[src/rtl/inst_prefetch_queue_pkg.sv]
// Shared constants and helpers for the instruction prefetch queue.
package inst_prefetch_queue_pkg;

    localparam int unsigned MAX_INST_LEN = 6;
    localparam int unsigned ROM_LATENCY  = 1;

    function automatic int unsigned clog2(input int unsigned value);
        int unsigned result;
        result = 0;
        for (int unsigned i = 0; i < 32; i++) begin
            if ((32'd1 << i) < value) begin
                result = i + 1;
            end
        end
        return result;
    endfunction

endpackage

[src/rtl/inst_prefetch_queue_window_mux.sv]
// Rotates the circular byte store from the read pointer into the decode window,
// zeroing bytes at or above the valid count.
module inst_prefetch_queue_window_mux
    import inst_prefetch_queue_pkg::*;
#(
    parameter int unsigned DEPTH     = 8,
    parameter int unsigned WIN_BYTES = MAX_INST_LEN,
    localparam int unsigned PtrW     = clog2(DEPTH),
    localparam int unsigned WinW     = clog2(WIN_BYTES) + 1
) (
    input  logic [7:0]             mem_i [DEPTH],
    input  logic [PtrW-1:0]        rd_ptr_i,
    input  logic [WinW-1:0]        win_count_i,
    output logic [8*WIN_BYTES-1:0] win_data_o
);

    always_comb begin
        win_data_o = '0;
        for (int unsigned i = 0; i < WIN_BYTES; i++) begin
            if (32'(win_count_i) > i) begin
                win_data_o[8*i +: 8] = mem_i[rd_ptr_i + PtrW'(i)];
            end
        end
    end

endmodule

[src/rtl/inst_prefetch_queue.sv]
// Instruction prefetch queue: fetches code bytes from a one-cycle ROM into a circular
// byte queue and presents the head window to the decoder.
module inst_prefetch_queue
    import inst_prefetch_queue_pkg::*;
#(
    parameter int unsigned DEPTH       = 8,
    parameter int unsigned FETCH_BYTES = 1,
    parameter int unsigned WIN_BYTES   = MAX_INST_LEN,
    parameter int unsigned ADDR_W      = 20,
    localparam int unsigned PtrW       = clog2(DEPTH),
    localparam int unsigned CntW       = clog2(DEPTH) + 1,
    localparam int unsigned WinW       = clog2(WIN_BYTES) + 1
) (
    input  logic                     clk_i,
    input  logic                     rst_i,
    output logic                     rom_en_o,
    output logic [ADDR_W-1:0]        rom_addr_o,
    input  logic [8*FETCH_BYTES-1:0] rom_data_i,
    input  logic                     flush_i,
    input  logic [ADDR_W-1:0]        flush_addr_i,
    output logic [8*WIN_BYTES-1:0]   win_data_o,
    output logic [WinW-1:0]          win_count_o,
    output logic [ADDR_W-1:0]        head_addr_o,
    input  logic [WinW-1:0]          consume_len_i,
    output logic                     consume_err_o,
    output logic                     full_o
);

    localparam int unsigned OffW  = (FETCH_BYTES > 1) ? clog2(FETCH_BYTES) : 1;
    localparam int unsigned OffCW = OffW + 1;

    logic [7:0]        mem_q [DEPTH];
    logic [PtrW-1:0]   rd_ptr_q, rd_ptr_d, wr_ptr_q, wr_ptr_d;
    logic [CntW-1:0]   count_q, count_d;
    logic [ADDR_W-1:0] fetch_addr_q, fetch_addr_d, head_addr_q, head_addr_d;
    logic              inflight_q;
    logic              consume_err_q, consume_err_d;

    logic [OffCW-1:0]  fetch_off;
    logic [CntW-1:0]   kept;
    logic [WinW-1:0]   win_count;
    logic              consume_ok;

    assign win_count = (count_q >= CntW'(WIN_BYTES)) ? WinW'(WIN_BYTES) : WinW'(count_q);
    assign consume_ok = (consume_len_i <= win_count);

    // Only the first fetch after an unaligned flush has a non-zero offset.
    assign fetch_off = OffCW'(32'(fetch_addr_q[OffW-1:0]) % FETCH_BYTES);
    assign kept      = CntW'(FETCH_BYTES) - CntW'(fetch_off);

    assign rom_en_o   = !rst_i && !flush_i && !inflight_q &&
                        ((CntW'(DEPTH) - count_q) >= CntW'(FETCH_BYTES));
    assign rom_addr_o = fetch_addr_q & ~ADDR_W'(FETCH_BYTES - 1);

    always_comb begin
        rd_ptr_d      = rd_ptr_q;
        wr_ptr_d      = wr_ptr_q;
        count_d       = count_q;
        fetch_addr_d  = fetch_addr_q;
        head_addr_d   = head_addr_q;
        consume_err_d = 1'b0;
        if (flush_i) begin
            rd_ptr_d     = '0;
            wr_ptr_d     = '0;
            count_d      = '0;
            fetch_addr_d = flush_addr_i;
            head_addr_d  = flush_addr_i;
        end else begin
            if (inflight_q) begin
                wr_ptr_d     = wr_ptr_q + PtrW'(kept);
                fetch_addr_d = fetch_addr_q + ADDR_W'(kept);
            end
            if (consume_ok) begin
                rd_ptr_d    = rd_ptr_q + PtrW'(consume_len_i);
                head_addr_d = head_addr_q + ADDR_W'(consume_len_i);
            end else begin
                consume_err_d = 1'b1;
            end
            count_d = count_q + (inflight_q ? kept : '0)
                    - (consume_ok ? CntW'(consume_len_i) : '0);
        end
    end

    always_ff @(posedge clk_i) begin
        if (rst_i) begin
            rd_ptr_q      <= '0;
            wr_ptr_q      <= '0;
            count_q       <= '0;
            fetch_addr_q  <= '0;
            head_addr_q   <= '0;
            inflight_q    <= 1'b0;
            consume_err_q <= 1'b0;
        end else begin
            rd_ptr_q      <= rd_ptr_d;
            wr_ptr_q      <= wr_ptr_d;
            count_q       <= count_d;
            fetch_addr_q  <= fetch_addr_d;
            head_addr_q   <= head_addr_d;
            inflight_q    <= rom_en_o;
            consume_err_q <= consume_err_d;
        end
    end

    // A response returning during reset or flush is dropped.
    always_ff @(posedge clk_i) begin
        if (!rst_i && !flush_i && inflight_q) begin
            for (int unsigned j = 0; j < FETCH_BYTES; j++) begin
                if (j >= 32'(fetch_off)) begin
                    mem_q[wr_ptr_q + PtrW'(j - 32'(fetch_off))] <= rom_data_i[8*j +: 8];
                end
            end
        end
    end

    inst_prefetch_queue_window_mux #(
        .DEPTH    (DEPTH),
        .WIN_BYTES(WIN_BYTES)
    ) u_window_mux (
        .mem_i      (mem_q),
        .rd_ptr_i   (rd_ptr_q),
        .win_count_i(win_count),
        .win_data_o (win_data_o)
    );

    assign win_count_o   = win_count;
    assign head_addr_o   = head_addr_q;
    assign consume_err_o = consume_err_q;
    assign full_o        = (count_q == CntW'(DEPTH));

endmodule

[config.mk]
export PLATFORM = ihp-sg13g2
export DESIGN_NAME = inst_prefetch_queue
export DESIGN_NICKNAME = d
export VERILOG_FILES = /design/src/rtl/inst_prefetch_queue_pkg.sv /design/src/rtl/inst_prefetch_queue_window_mux.sv /design/src/rtl/inst_prefetch_queue.sv
export SDC_FILE = /design/constraint.sdc
export NUM_CORES = 1
export LEC_CHECK = 0
export ABC_AREA = 0
export BUFFER_PORTS_ARGS = -buffer_cell sg13g2_buf_2
export CAP_MARGIN = 20
export CORE_MARGIN = 20
export CORE_UTILIZATION = 50
export DETAILED_ROUTE_END_ITERATION = 16
export GPL_ROUTABILITY_DRIVEN = 1
export PLACE_DENSITY = 0.76
export SLEW_MARGIN = 20
export SYNTH_ARGS = -nofsm -noshare
export SYNTH_HDL_FRONTEND = slang
export SYNTH_SLANG_ARGS = --single-unit
[constraint.sdc]
create_clock -name clk_i -period 5.5 [get_ports clk_i]
set_input_delay 1.1 -clock clk_i [delete_from_list [all_inputs] [get_ports clk_i]]
set_output_delay 1.1 -clock clk_i [all_outputs]
set_load 0.03 [all_outputs]
Yosys cells after proc, flatten, opt, wreduce, memory -nomap -nowiden
Cells that the tools add are included.
Widths: inputs -> output; s select.
{"block": "word_totals", "register_bits": 116, "input_bits": 35, "out_inout_bits": 95, "wordCells": 98}
{"block": "classes", "addsub": 12, "order_cmp": 17, "eq_ne": 1, "mux": 35, "n_bitwise": 7, "reduce_logical": 11}
{"cell": "$mux 8", "n": 19}
{"cell": "$bmux 8 s3", "n": 6}
{"cell": "$mux 20", "n": 4}
{"cell": "$bwmux 64", "n": 1}
{"cell": "$ge 4x4->1 const B", "n": 7}
{"cell": "$not 3->4", "n": 7}
{"cell": "$demux 8 s3", "n": 1}
{"cell": "$add 20x1->20 const B", "n": 1}
{"cell": "$add 20x4->20", "n": 1}
{"cell": "$gt 4x1->1 const B", "n": 2}
{"cell": "$gt 4x2->1 const B", "n": 2}
{"cell": "$gt 4x3->1 const B", "n": 2}
{"cell": "$mux 4", "n": 2}
{"cell": "$add 3x1->3 const B", "n": 2}
{"cell": "$add 3x2->3 const B", "n": 2}
{"cell": "$add 3x3->3 const B", "n": 2}
{"cell": "$logic_and 1x1->1", "n": 5}
{"cell": "$add 4x1->4", "n": 1}
{"cell": "$eq 4x4->1 const B", "n": 1}
{"cell": "$ge 4x1->1 const B", "n": 1}
{"cell": "$ge 4x3->1 const B", "n": 1}
{"cell": "$le 4x4->1", "n": 1}
{"cell": "$lt 4x1->1 const B", "n": 1}
{"cell": "$reduce_bool 2->1", "n": 2}
{"cell": "6 further kinds", "n": 9}

Longest topological paths before layout
Gate-level depths: netlist of the first run.
{"block": "depth", "ltp_word": 6, "depth_mapped": 13, "mapped_depth_nobuf": 9}

By module
Synthesis of the first run repeated with hierarchy kept, for this count alone.
{"block": "hier_totals", "hier_cells": 835, "area_unflattened_um2": 14078.3}
{"module": "inst_prefetch_queue", "instances": 1, "cells_each": 545, "area_per_inst_um2": 10343.7, "seq_area_each_um2": 5682.7}
{"module": "inst_prefetch_queue_window_mux", "instances": 1, "cells_each": 290, "area_per_inst_um2": 3734.6, "seq_area_each_um2": 0.0}

Worst setup path after synthesis of the first run
OpenSTA, ideal clock, no wires.
{"block": "synth_timing", "path_kind": "input to output", "startpoint": "in flush_i", "endpoint": "out rom_en_o", "t_arrival_ns": 1.696, "path_slack_ns": 2.704, "cell_stages": 4, "n_path_buf": 1, "cell_sequence": "buf_1 inv_1 nand2_1 nor3_1"}
{"block": "synth_via", "elab_chain_len": 4}
{"item": "from (decl)", "line_no": "inst_prefetch_queue.sv:19", "rtl": "input logic flush_i,"}
{"item": "$logic_not 1->1", "line_no": "inst_prefetch_queue.sv:51", "rtl": "assign rom_en_o = !rst_i && !flush_i && !inflight_q &&"}
{"item": "$logic_and 1x1->1 (3 in a row)", "line_no": "inst_prefetch_queue.sv:51"}
{"item": "to (decl)", "line_no": "inst_prefetch_queue.sv:16", "rtl": "output logic rom_en_o,"}
Every way passes these cells.

Worst setup path after layout of the first run
{"block": "layout_timing", "startpoint": "reg rd_ptr_q[0]", "endpoint": "out win_data_o[0]"}
{"block": "layout_via", "elab_chain_len": 5}
{"item": "from (decl)", "line_no": "inst_prefetch_queue.sv:33", "rtl": "logic [PtrW-1:0] rd_ptr_q, rd_ptr_d, wr_ptr_q, wr_ptr_d;"}
{"item": "from (signal assigned)", "line_no": "inst_prefetch_queue.sv:94", "rtl": "rd_ptr_q <= rd_ptr_d;"}
{"item": "$not 3->4 (not written as such)", "line_no": "inst_prefetch_queue_window_mux.sv:21", "rtl": "win_data_o[8*i +: 8] = mem_i[rd_ptr_i + PtrW'(i)];"}
{"item": "$bmux 8 s3", "line_no": "inst_prefetch_queue_window_mux.sv:21"}
{"item": "$mux 8 (not written as such) (2 in a row)", "line_no": "inst_prefetch_queue_window_mux.sv:21"}
{"item": "$mux 8", "line_no": "inst_prefetch_queue_window_mux.sv:20", "rtl": "if (32'(win_count_i) > i) begin"}
{"item": "to (decl)", "line_no": "inst_prefetch_queue.sv:21", "rtl": "output logic [8*WIN_BYTES-1:0] win_data_o,"}
Every way passes these cells. The select of a mux whose other input is x is not followed.

==> results of run 1 <==
cells in the final DEF (no fill, tap or decap):
master	instances
buf_2	128
dfrbpq_1	116
tiehi	116
nand2_1	108
a21oi_1	103
mux2_1	67
mux4_1	62
buf_1	62
nor2_1	36
inv_1	33
xnor2_1	33
buf_8	33
o21ai_1	31
nand2b_1	18
xor2_1	17
buf_16	16
nand3_1	13
nor3_1	11
a21o_1	8
and2_1	8
or2_1	6
nor4_1	5
nand4_1	5
a221oi_1	4
and4_1	4
and3_1	3
nor2b_1	2
a22oi_1	2
nor4_2	2
and4_2	2
inv_2	1
nand2b_2	1
a21oi_2	1
nand3b_1	1
or3_1	1
nor3_2	1
tielo	1
power by group through the flow:
stage	sequential, mW	combinational (mW)	clock (mW)
detailed placement	1.25	0.195	0
floorplan	1.25	0.126	0
finish	1.24	0.199	1.21
global placement	1.25	0.192	0
global route	1.25	0.216	1.27
CTS	1.24	0.197	1.22
flip-flops by register name, indices dropped and copies added, names as in the netlist:
| register | count |
|---|---|
| count_q | 4 |
| rom_addr_o | 20 |
| wr_ptr_q | 3 |
| inflight_q | 1 |
| consume_err_o | 1 |
| rd_ptr_q | 3 |
| head_addr_o | 20 |
| mem_q | 64 |
Yosys cell counts, types with 4 or more instances:
cell type,n,share of area (%)
mux4_1,62,17
nand2b_1,18,1.2
dfrbpq_1,116,40
buf_8,6,1.0
nor4_1,5,0.39
buf_1,61,3.1
nand2_1,108,5.6
nor2_1,36,1.9
a221oi_1,4,0.41
a21o_1,8,0.72
and2_1,8,0.51
xnor2_1,33,3.4
nand4_1,5,0.39
xor2_1,17,1.7
inv_1,21,0.81
o21ai_1,31,2.0
mux2_1,67,8.6
a21oi_1,103,6.6
nand3_1,13,0.84
and4_1,4,0.41
nor3_1,11,0.71
buf_4,4,0.41
or2_1,6,0.39
kinds of logic after synthesis:
| group | synth area share, % |
|---|---|
| AND/OR/NAND/NOR | 13.5 |
| XOR/XNOR | 5.14 |
| other | 0.103 |
| multiplexers | 25.4 |
| flip-flops | 40.3 |
| AO/OA/AOI/OAI | 10.0 |
| buffers and inverters | 5.61 |
critical path: stages (launching register included):
cell and delay, ps:
dfrbpq_1 290, buf_1 230, buf_1 250, buf_1 260, buf_1 300, mux4_1 330, nand2_1 60, a21oi_1 60
buf_2 160
worst paths after layout:
kind / endpoint / slack (ps) / cells after the start
setup / recovery: win_data_o[0] / 2090 / 8
hold / removal: wr_ptr_q[0]$_SDFFE_PP0P_ / 350 / 2
setup reg to reg: head_addr_o[10]$_SDFFE_PP0P_ / 2920 / 11
hold reg to reg: wr_ptr_q[0]$_SDFFE_PP0P_ / 350 / 2
per-stage QoR:
stage	hold WS [ps]	instance area (um2)	utilization [%]	power, mW
6_report	348	17500	64.1	2.65
3_5_place_dp	334	15900	58.4	1.44
5_1_grt	367	17500	64.1	2.73
2_1_floorplan	319	14900	-	1.38
3_3_place_gp	338	15900	58.4	1.44
4_1_cts	344	17500	64.1	2.66
cell type report:
class | count | area, um2 | area share, %
timing repair buffer | 190 | 1610 | 9.23
inverter | 22 | 122 | 0.696
clock inverter | 12 | 65.3 | 0.374
sequential | 116 | 5680 | 32.6
tie | 117 | 849 | 4.86
clock buffer | 49 | 1500 | 8.62
multi-input combinational | 555 | 7620 | 43.7
metal layers:
metal	track usage, %	part of all wire [%]	vias to the layer above
Metal4	0.104	2.6	0
Metal5	0	0	-
Metal1	-	-	3350
Metal2	23.9	55	3077
Metal3	14.7	43	149
==> impl_metrics.env, run 1 <==
export IMPL_grt_usage_pct=9.41
export IMPL_drv_fanout=1
export IMPL_slew_headroom_pct=55.6
export IMPL_hpwl_um=22700
export IMPL_reg2reg_from="count_q[2]$_SDFF_PP0_"
export IMPL_diodes=0
export IMPL_powerDensity_nw_per_um2=152
export IMPL_cts_buffers=49
export IMPL_rsz0062_at_grt="no"
export IMPL_fin_tns_setup_ps=0
export IMPL_crit_arrival_ps=2310
export IMPL_fin_crit_ps=3410
export IMPL_finalWorstSetupSlack_ps=2090
export IMPL_drcViolationCount=0
export IMPL_setup_viol_count_final=0
export IMPL_fillCellCount=1305
export IMPL_antenna_found_initial=0
export IMPL_wl_per_cell_um=28.8
export IMPL_cp_required_ps=4400
export IMPL_worstSkewPairLatency_ps=370
export IMPL_post_route_period_util_pct=62.1
export IMPL_drv_cap=0
export IMPL_fmax_mhz=293
export IMPL_cts_root_buf="buf_8"
export IMPL_fin_cells=1061
export IMPL_avgSynthCellArea_um2=18.4
export IMPL_crit_start="rd_ptr_q[0]$_SDFFE_PP0P_"
export IMPL_hp_start="wr_ptr_q[0]$_SDFFE_PP0P_"
export IMPL_clkPwrFrac_pct=45.7
export IMPL_synth_main_ff_cell="dfrbpq_1"
export IMPL_worst_setup_path_end_kind="output port"
export IMPL_p_leak_nw=726
export IMPL_ctsResizeCount=0
export IMPL_wl_metal4_um=804
export IMPL_postSynthCellCount=769
export IMPL_pre_cts_ws_ps=2320
export IMPL_switching_share_pct=18.7
export IMPL_cts_htree_levels=5
export IMPL_nets=1086
export IMPL_cts_setup_buffers=0
export IMPL_min_path_type="reg -> reg"
export IMPL_cp_max_fo=8
export IMPL_wirelength_um=30600
export IMPL_cts_buffer_depth=3
export IMPL_port_buffers=128
export IMPL_ioPinCount=130
export IMPL_dr_wl_metal3_um=13000
export IMPL_dp_cells=1000
export IMPL_synth_yosys_seq_area_share_pct=40.3
export IMPL_ys_ff_latch=116
export IMPL_grt_max_degree=17
export IMPL_row_count=43
export IMPL_postCtsHoldBufs=0
export IMPL_p_seq_share_pct=46.8
export IMPL_drtIter0Drc=380
export IMPL_vias=6576
export IMPL_grt_pass1_wl_um=46100
export IMPL_core_area_um2=27200
export IMPL_crit_type="reg -> out"
export IMPL_final_layout_size_suffix_gt1_share_pct=17.4
export IMPL_clk_pin_slew_ps=20
export IMPL_synth_warnings=1
export IMPL_firstDrtPassIters=5
export IMPL_clock_sinks=116
export IMPL_final_hold_violation_count=0
export IMPL_wl_metal2_um=16800
export IMPL_skew_ps=6.41
export IMPL_die_w_um=208
export IMPL_grt_ovfl_total=0
export IMPL_peakVddDrop_mv=2.39
export IMPL_tightest_slew_ps=1110
export IMPL_violations="max-fanout violations"
export IMPL_p_int_mw=2.16
export IMPL_combPwrFrac_pct=7.5
export IMPL_initial_utilization_pct=51.8
export IMPL_p_switching_mw=0.495
export IMPL_synth_cell_types=37
export IMPL_taps=0
export IMPL_area_growth_syn_to_layout_pct=23.7
export IMPL_viasPerCell=6.20
export IMPL_ant_nets=0
export IMPL_startpoint_type="flop"
export IMPL_grt_pass1_vias=6704
export IMPL_die_area_um2=43300
export IMPL_die_y_um=208
export IMPL_netlist_area_um2=14100
export IMPL_slew_viol_final=0
export IMPL_gp_congestion=0.527
export IMPL_cts_tree="done"
export IMPL_status="finished, violations left"
Power figures use the tool's default switching activity.
==> run 2: changes to the inputs <==
- ABC_AREA: 0 -> 1
- clock period: 5.5 -> 3.2 ns (I/O delays scaled with it)
==> run 2 against run 1 <==
The run still ends with max-fanout violations unresolved. Via count grew 22%. Sequential share of layout area shrank 0.10 points. Flip-flop and latch count is the same. Worst hold slack lost 62 ps. Power grew 77%. Die area shrank 0.94%. First-iteration DRC count shrank 0.53%. Sequential power grew 70%. Core utilization grew 0.58 points. Area after synthesis shrank 1.2%. Global-route usage grew 0.80 points. Clock skew grew 3.5 ps.
==> impl_metrics.env, run 2 <==
export IMPL_port_buffers=128
export IMPL_synthTopCellsByArea="dfrbpq_1 (41%), nand2_1 (13%), o21ai_1 (12%)"
export IMPL_ant_nets=0
export IMPL_synth_largest_area_cell="dfrbpq_1"
export IMPL_avgSynthCellArea_um2=12.8
export IMPL_synth_mux_area_share_pct=0.130
export IMPL_cts_tree="done"
export IMPL_crit_start="rd_ptr_q[0]$_SDFFE_PP0P_"
export IMPL_p_leak_nw=702
export IMPL_die_w_um=207
export IMPL_nets=1434
export IMPL_grt_ovfl_total=0
export IMPL_fillCellCount=1407
export IMPL_crit_arrival_ps=2080
export IMPL_synth_comb_area_leader="simple AND/OR/NAND/NOR gates"
export IMPL_synth_common_cells="nand2_1 (255), o21ai_1 (179), dfrbpq_1 (116), a21oi_1 (112), inv_1 (86)"
export IMPL_cp_required_ps=2560
export IMPL_cts_htree_levels=5
export IMPL_fin_tns_setup_ps=0
export IMPL_crit_path_top_delay_cell="buf_1"
export IMPL_grt_pass1_vias=7981
export IMPL_drtIter0Drc=378
export IMPL_startpoint_type="flop"
export IMPL_final_cell_mix="nand2_1 (255), o21ai_1 (179), buf_2 (129), dfrbpq_1 (116), tiehi (116)"
export IMPL_synth_main_ff_cell="dfrbpq_1"
export IMPL_wirelength_um=33000
export IMPL_postSynthCellCount=1087
export IMPL_final_layout_size_suffix_gt1_share_pct=14.7
export IMPL_synth_xor_area_share_pct=2.08
export IMPL_diodes=0
export IMPL_reg2reg_from="rom_addr_o[0]$_SDFFE_PP0P_"
export IMPL_fmax_mhz=367
export IMPL_core_area_um2=27100
export IMPL_synth_cell_types=32
export IMPL_wl_per_cell_um=23.4
export IMPL_synth_simple_area_share_pct=26.8
export IMPL_min_path_type="reg -> reg"
export IMPL_area_growth_syn_to_layout_pct=25.6
export IMPL_worstSkewPairLatency_ps=370
export IMPL_die_area_um2=42900
export IMPL_final_hold_violation_count=0
export IMPL_fin_crit_ps=2720
export IMPL_dp_cells=1348
export IMPL_finalPower_mw=4.69
export IMPL_synth_compound_area_share_pct=22.1
export IMPL_largest_reg_flops=64
export IMPL_grt_pass1_wl_um=50600
export IMPL_hold_path_cell_count=2
export IMPL_critPathMostFrequentCell="buf_1"
export IMPL_synth_top_area_share_pct=40.7
export IMPL_post_synth_top_count_cell="nand2_1"
export IMPL_top_register="mem_q"
export IMPL_ioPinCount=130
export IMPL_synth_yosys_seq_area_share_pct=40.7
export IMPL_peakVddDrop_mv=8.31
export IMPL_mostFrequentLayoutCell="nand2_1"
export IMPL_clock_sinks=116
export IMPL_setup_viol_count_final=0
export IMPL_powerDensity_nw_per_um2=268
export IMPL_path_cells="buf_1 > buf_1 > buf_1 > buf_1 > buf_1 > o21ai_1 > mux2_1 > a21o_1 > a21oi_1 > buf_2"
export IMPL_slew_viol_final=0
export IMPL_violations="max-fanout violations"
export IMPL_cts_setup_buffers=0
export IMPL_initial_utilization_pct=51.5
export IMPL_crit_type="reg -> out"
export IMPL_gp_congestion=0.541
export IMPL_grt_max_degree=17
export IMPL_vias=8015
export IMPL_ys_ff_latch=116
export IMPL_viasPerCell=5.69
export IMPL_hp_start="mem_q[10]$_DFFE_PP_"
export IMPL_postCtsHoldBufs=0
export IMPL_grt_usage_pct=10.2
export IMPL_slew_headroom_pct=85.4
export IMPL_hpwl_um=26100
export IMPL_cts_root_buf="buf_8"
export IMPL_cts_buffers=49
export IMPL_die_y_um=207
export IMPL_fin_cells=1409
export IMPL_antenna_found_initial=0
export IMPL_ctsResizeCount=0
export IMPL_drcViolationCount=0
export IMPL_skew_ps=9.94
export IMPL_cp_max_fo=8
export IMPL_drv_cap=0
export IMPL_drv_fanout=1
export IMPL_row_count=43
export IMPL_post_route_period_util_pct=85.1
export IMPL_netlist_area_um2=13900
export IMPL_firstDrtPassIters=5
export IMPL_rsz0062_at_grt="no"
export IMPL_cts_buffer_depth=3
export IMPL_ff2ff_path_depth=20
export IMPL_synth_warnings=1
export IMPL_clk_pin_slew_ps=20
export IMPL_tightest_slew_ps=366
export IMPL_status="finished, violations left"
export IMPL_worst_setup_path_end_kind="output port"
export IMPL_taps=0
export IMPL_slowest_delay_ps=200
[run 2: cell count changes after synthesis, moves of 42 or more]
cell	change
o21ai_1	+148
nand2_1	+147
mux2_1	-66
inv_1	+65
mux4_1	-62
nand2b_1	+42
[run 2: cell type report]
cell class | instances | area, um2 | area share (%)
inverters | 87 | 475 | 2.71
clock inverters | 12 | 65.3 | 0.373
clock buffers | 49 | 1500 | 8.59
flip-flops and latches | 116 | 5680 | 32.4
repair buffers | 217 | 1810 | 10.3
tie cells | 117 | 849 | 4.85
multi-input cells | 811 | 7130 | 40.7
[run 2: critical path, delay by kind of cell, from the launching register on]
family / cells / cell delay (ps)
multiplexers: 1 / 160
flip-flops: 1 / 190
AO/OA/AOI/OAI: 3 / 320
buffers and inverters: 6 / 1060
[run 2: power breakdown]
part	internal, mW	switching, mW
logic	0.160	0.338
registers	2.07	0.0472
clock network	1.49	0.586
total	3.72	0.972
[run 2: cell families after synthesis]
logic type      count (synthesis)
xor+xnor                       20
compound gates                330
flops                         116
simple gates                  460
mux                             1
other cells                     2
buf+inv                       158
[run 2: metrics by stage]
| step | setup WS (ps) | hold slack [ps] | area, um2 | util (%) |
|---|---|---|---|---|
| floorplan | 926 | 268 | 14800 | - |
| global placement | 691 | 277 | 15900 | 58.9 |
| detailed placement | 642 | 282 | 15900 | 58.9 |
| CTS | 470 | 288 | 17500 | 64.7 |
| global route | 294 | 308 | 17500 | 64.7 |
| finish | 476 | 287 | 17500 | 64.7 |
[run 2: metal layers]
layer   vias up  GRT usage, %  routed length [um]
Metal1     4203             -                   -
Metal2     3611          23.9               16000
Metal3      199          17.6               16000
Metal4        2             0                1000
Metal5        -             0                  17
[run 2: path summary, 6_finish.rpt]
path | end | slack [ps]
worst max-delay path | win_data_o[46] | 480
worst min-delay path | mem_q[10]$_DFFE_PP_ | 290
worst max register to register | rom_addr_o[19]$_SDFFE_PP0P_ | 870
worst min register to register | mem_q[10]$_DFFE_PP_ | 290
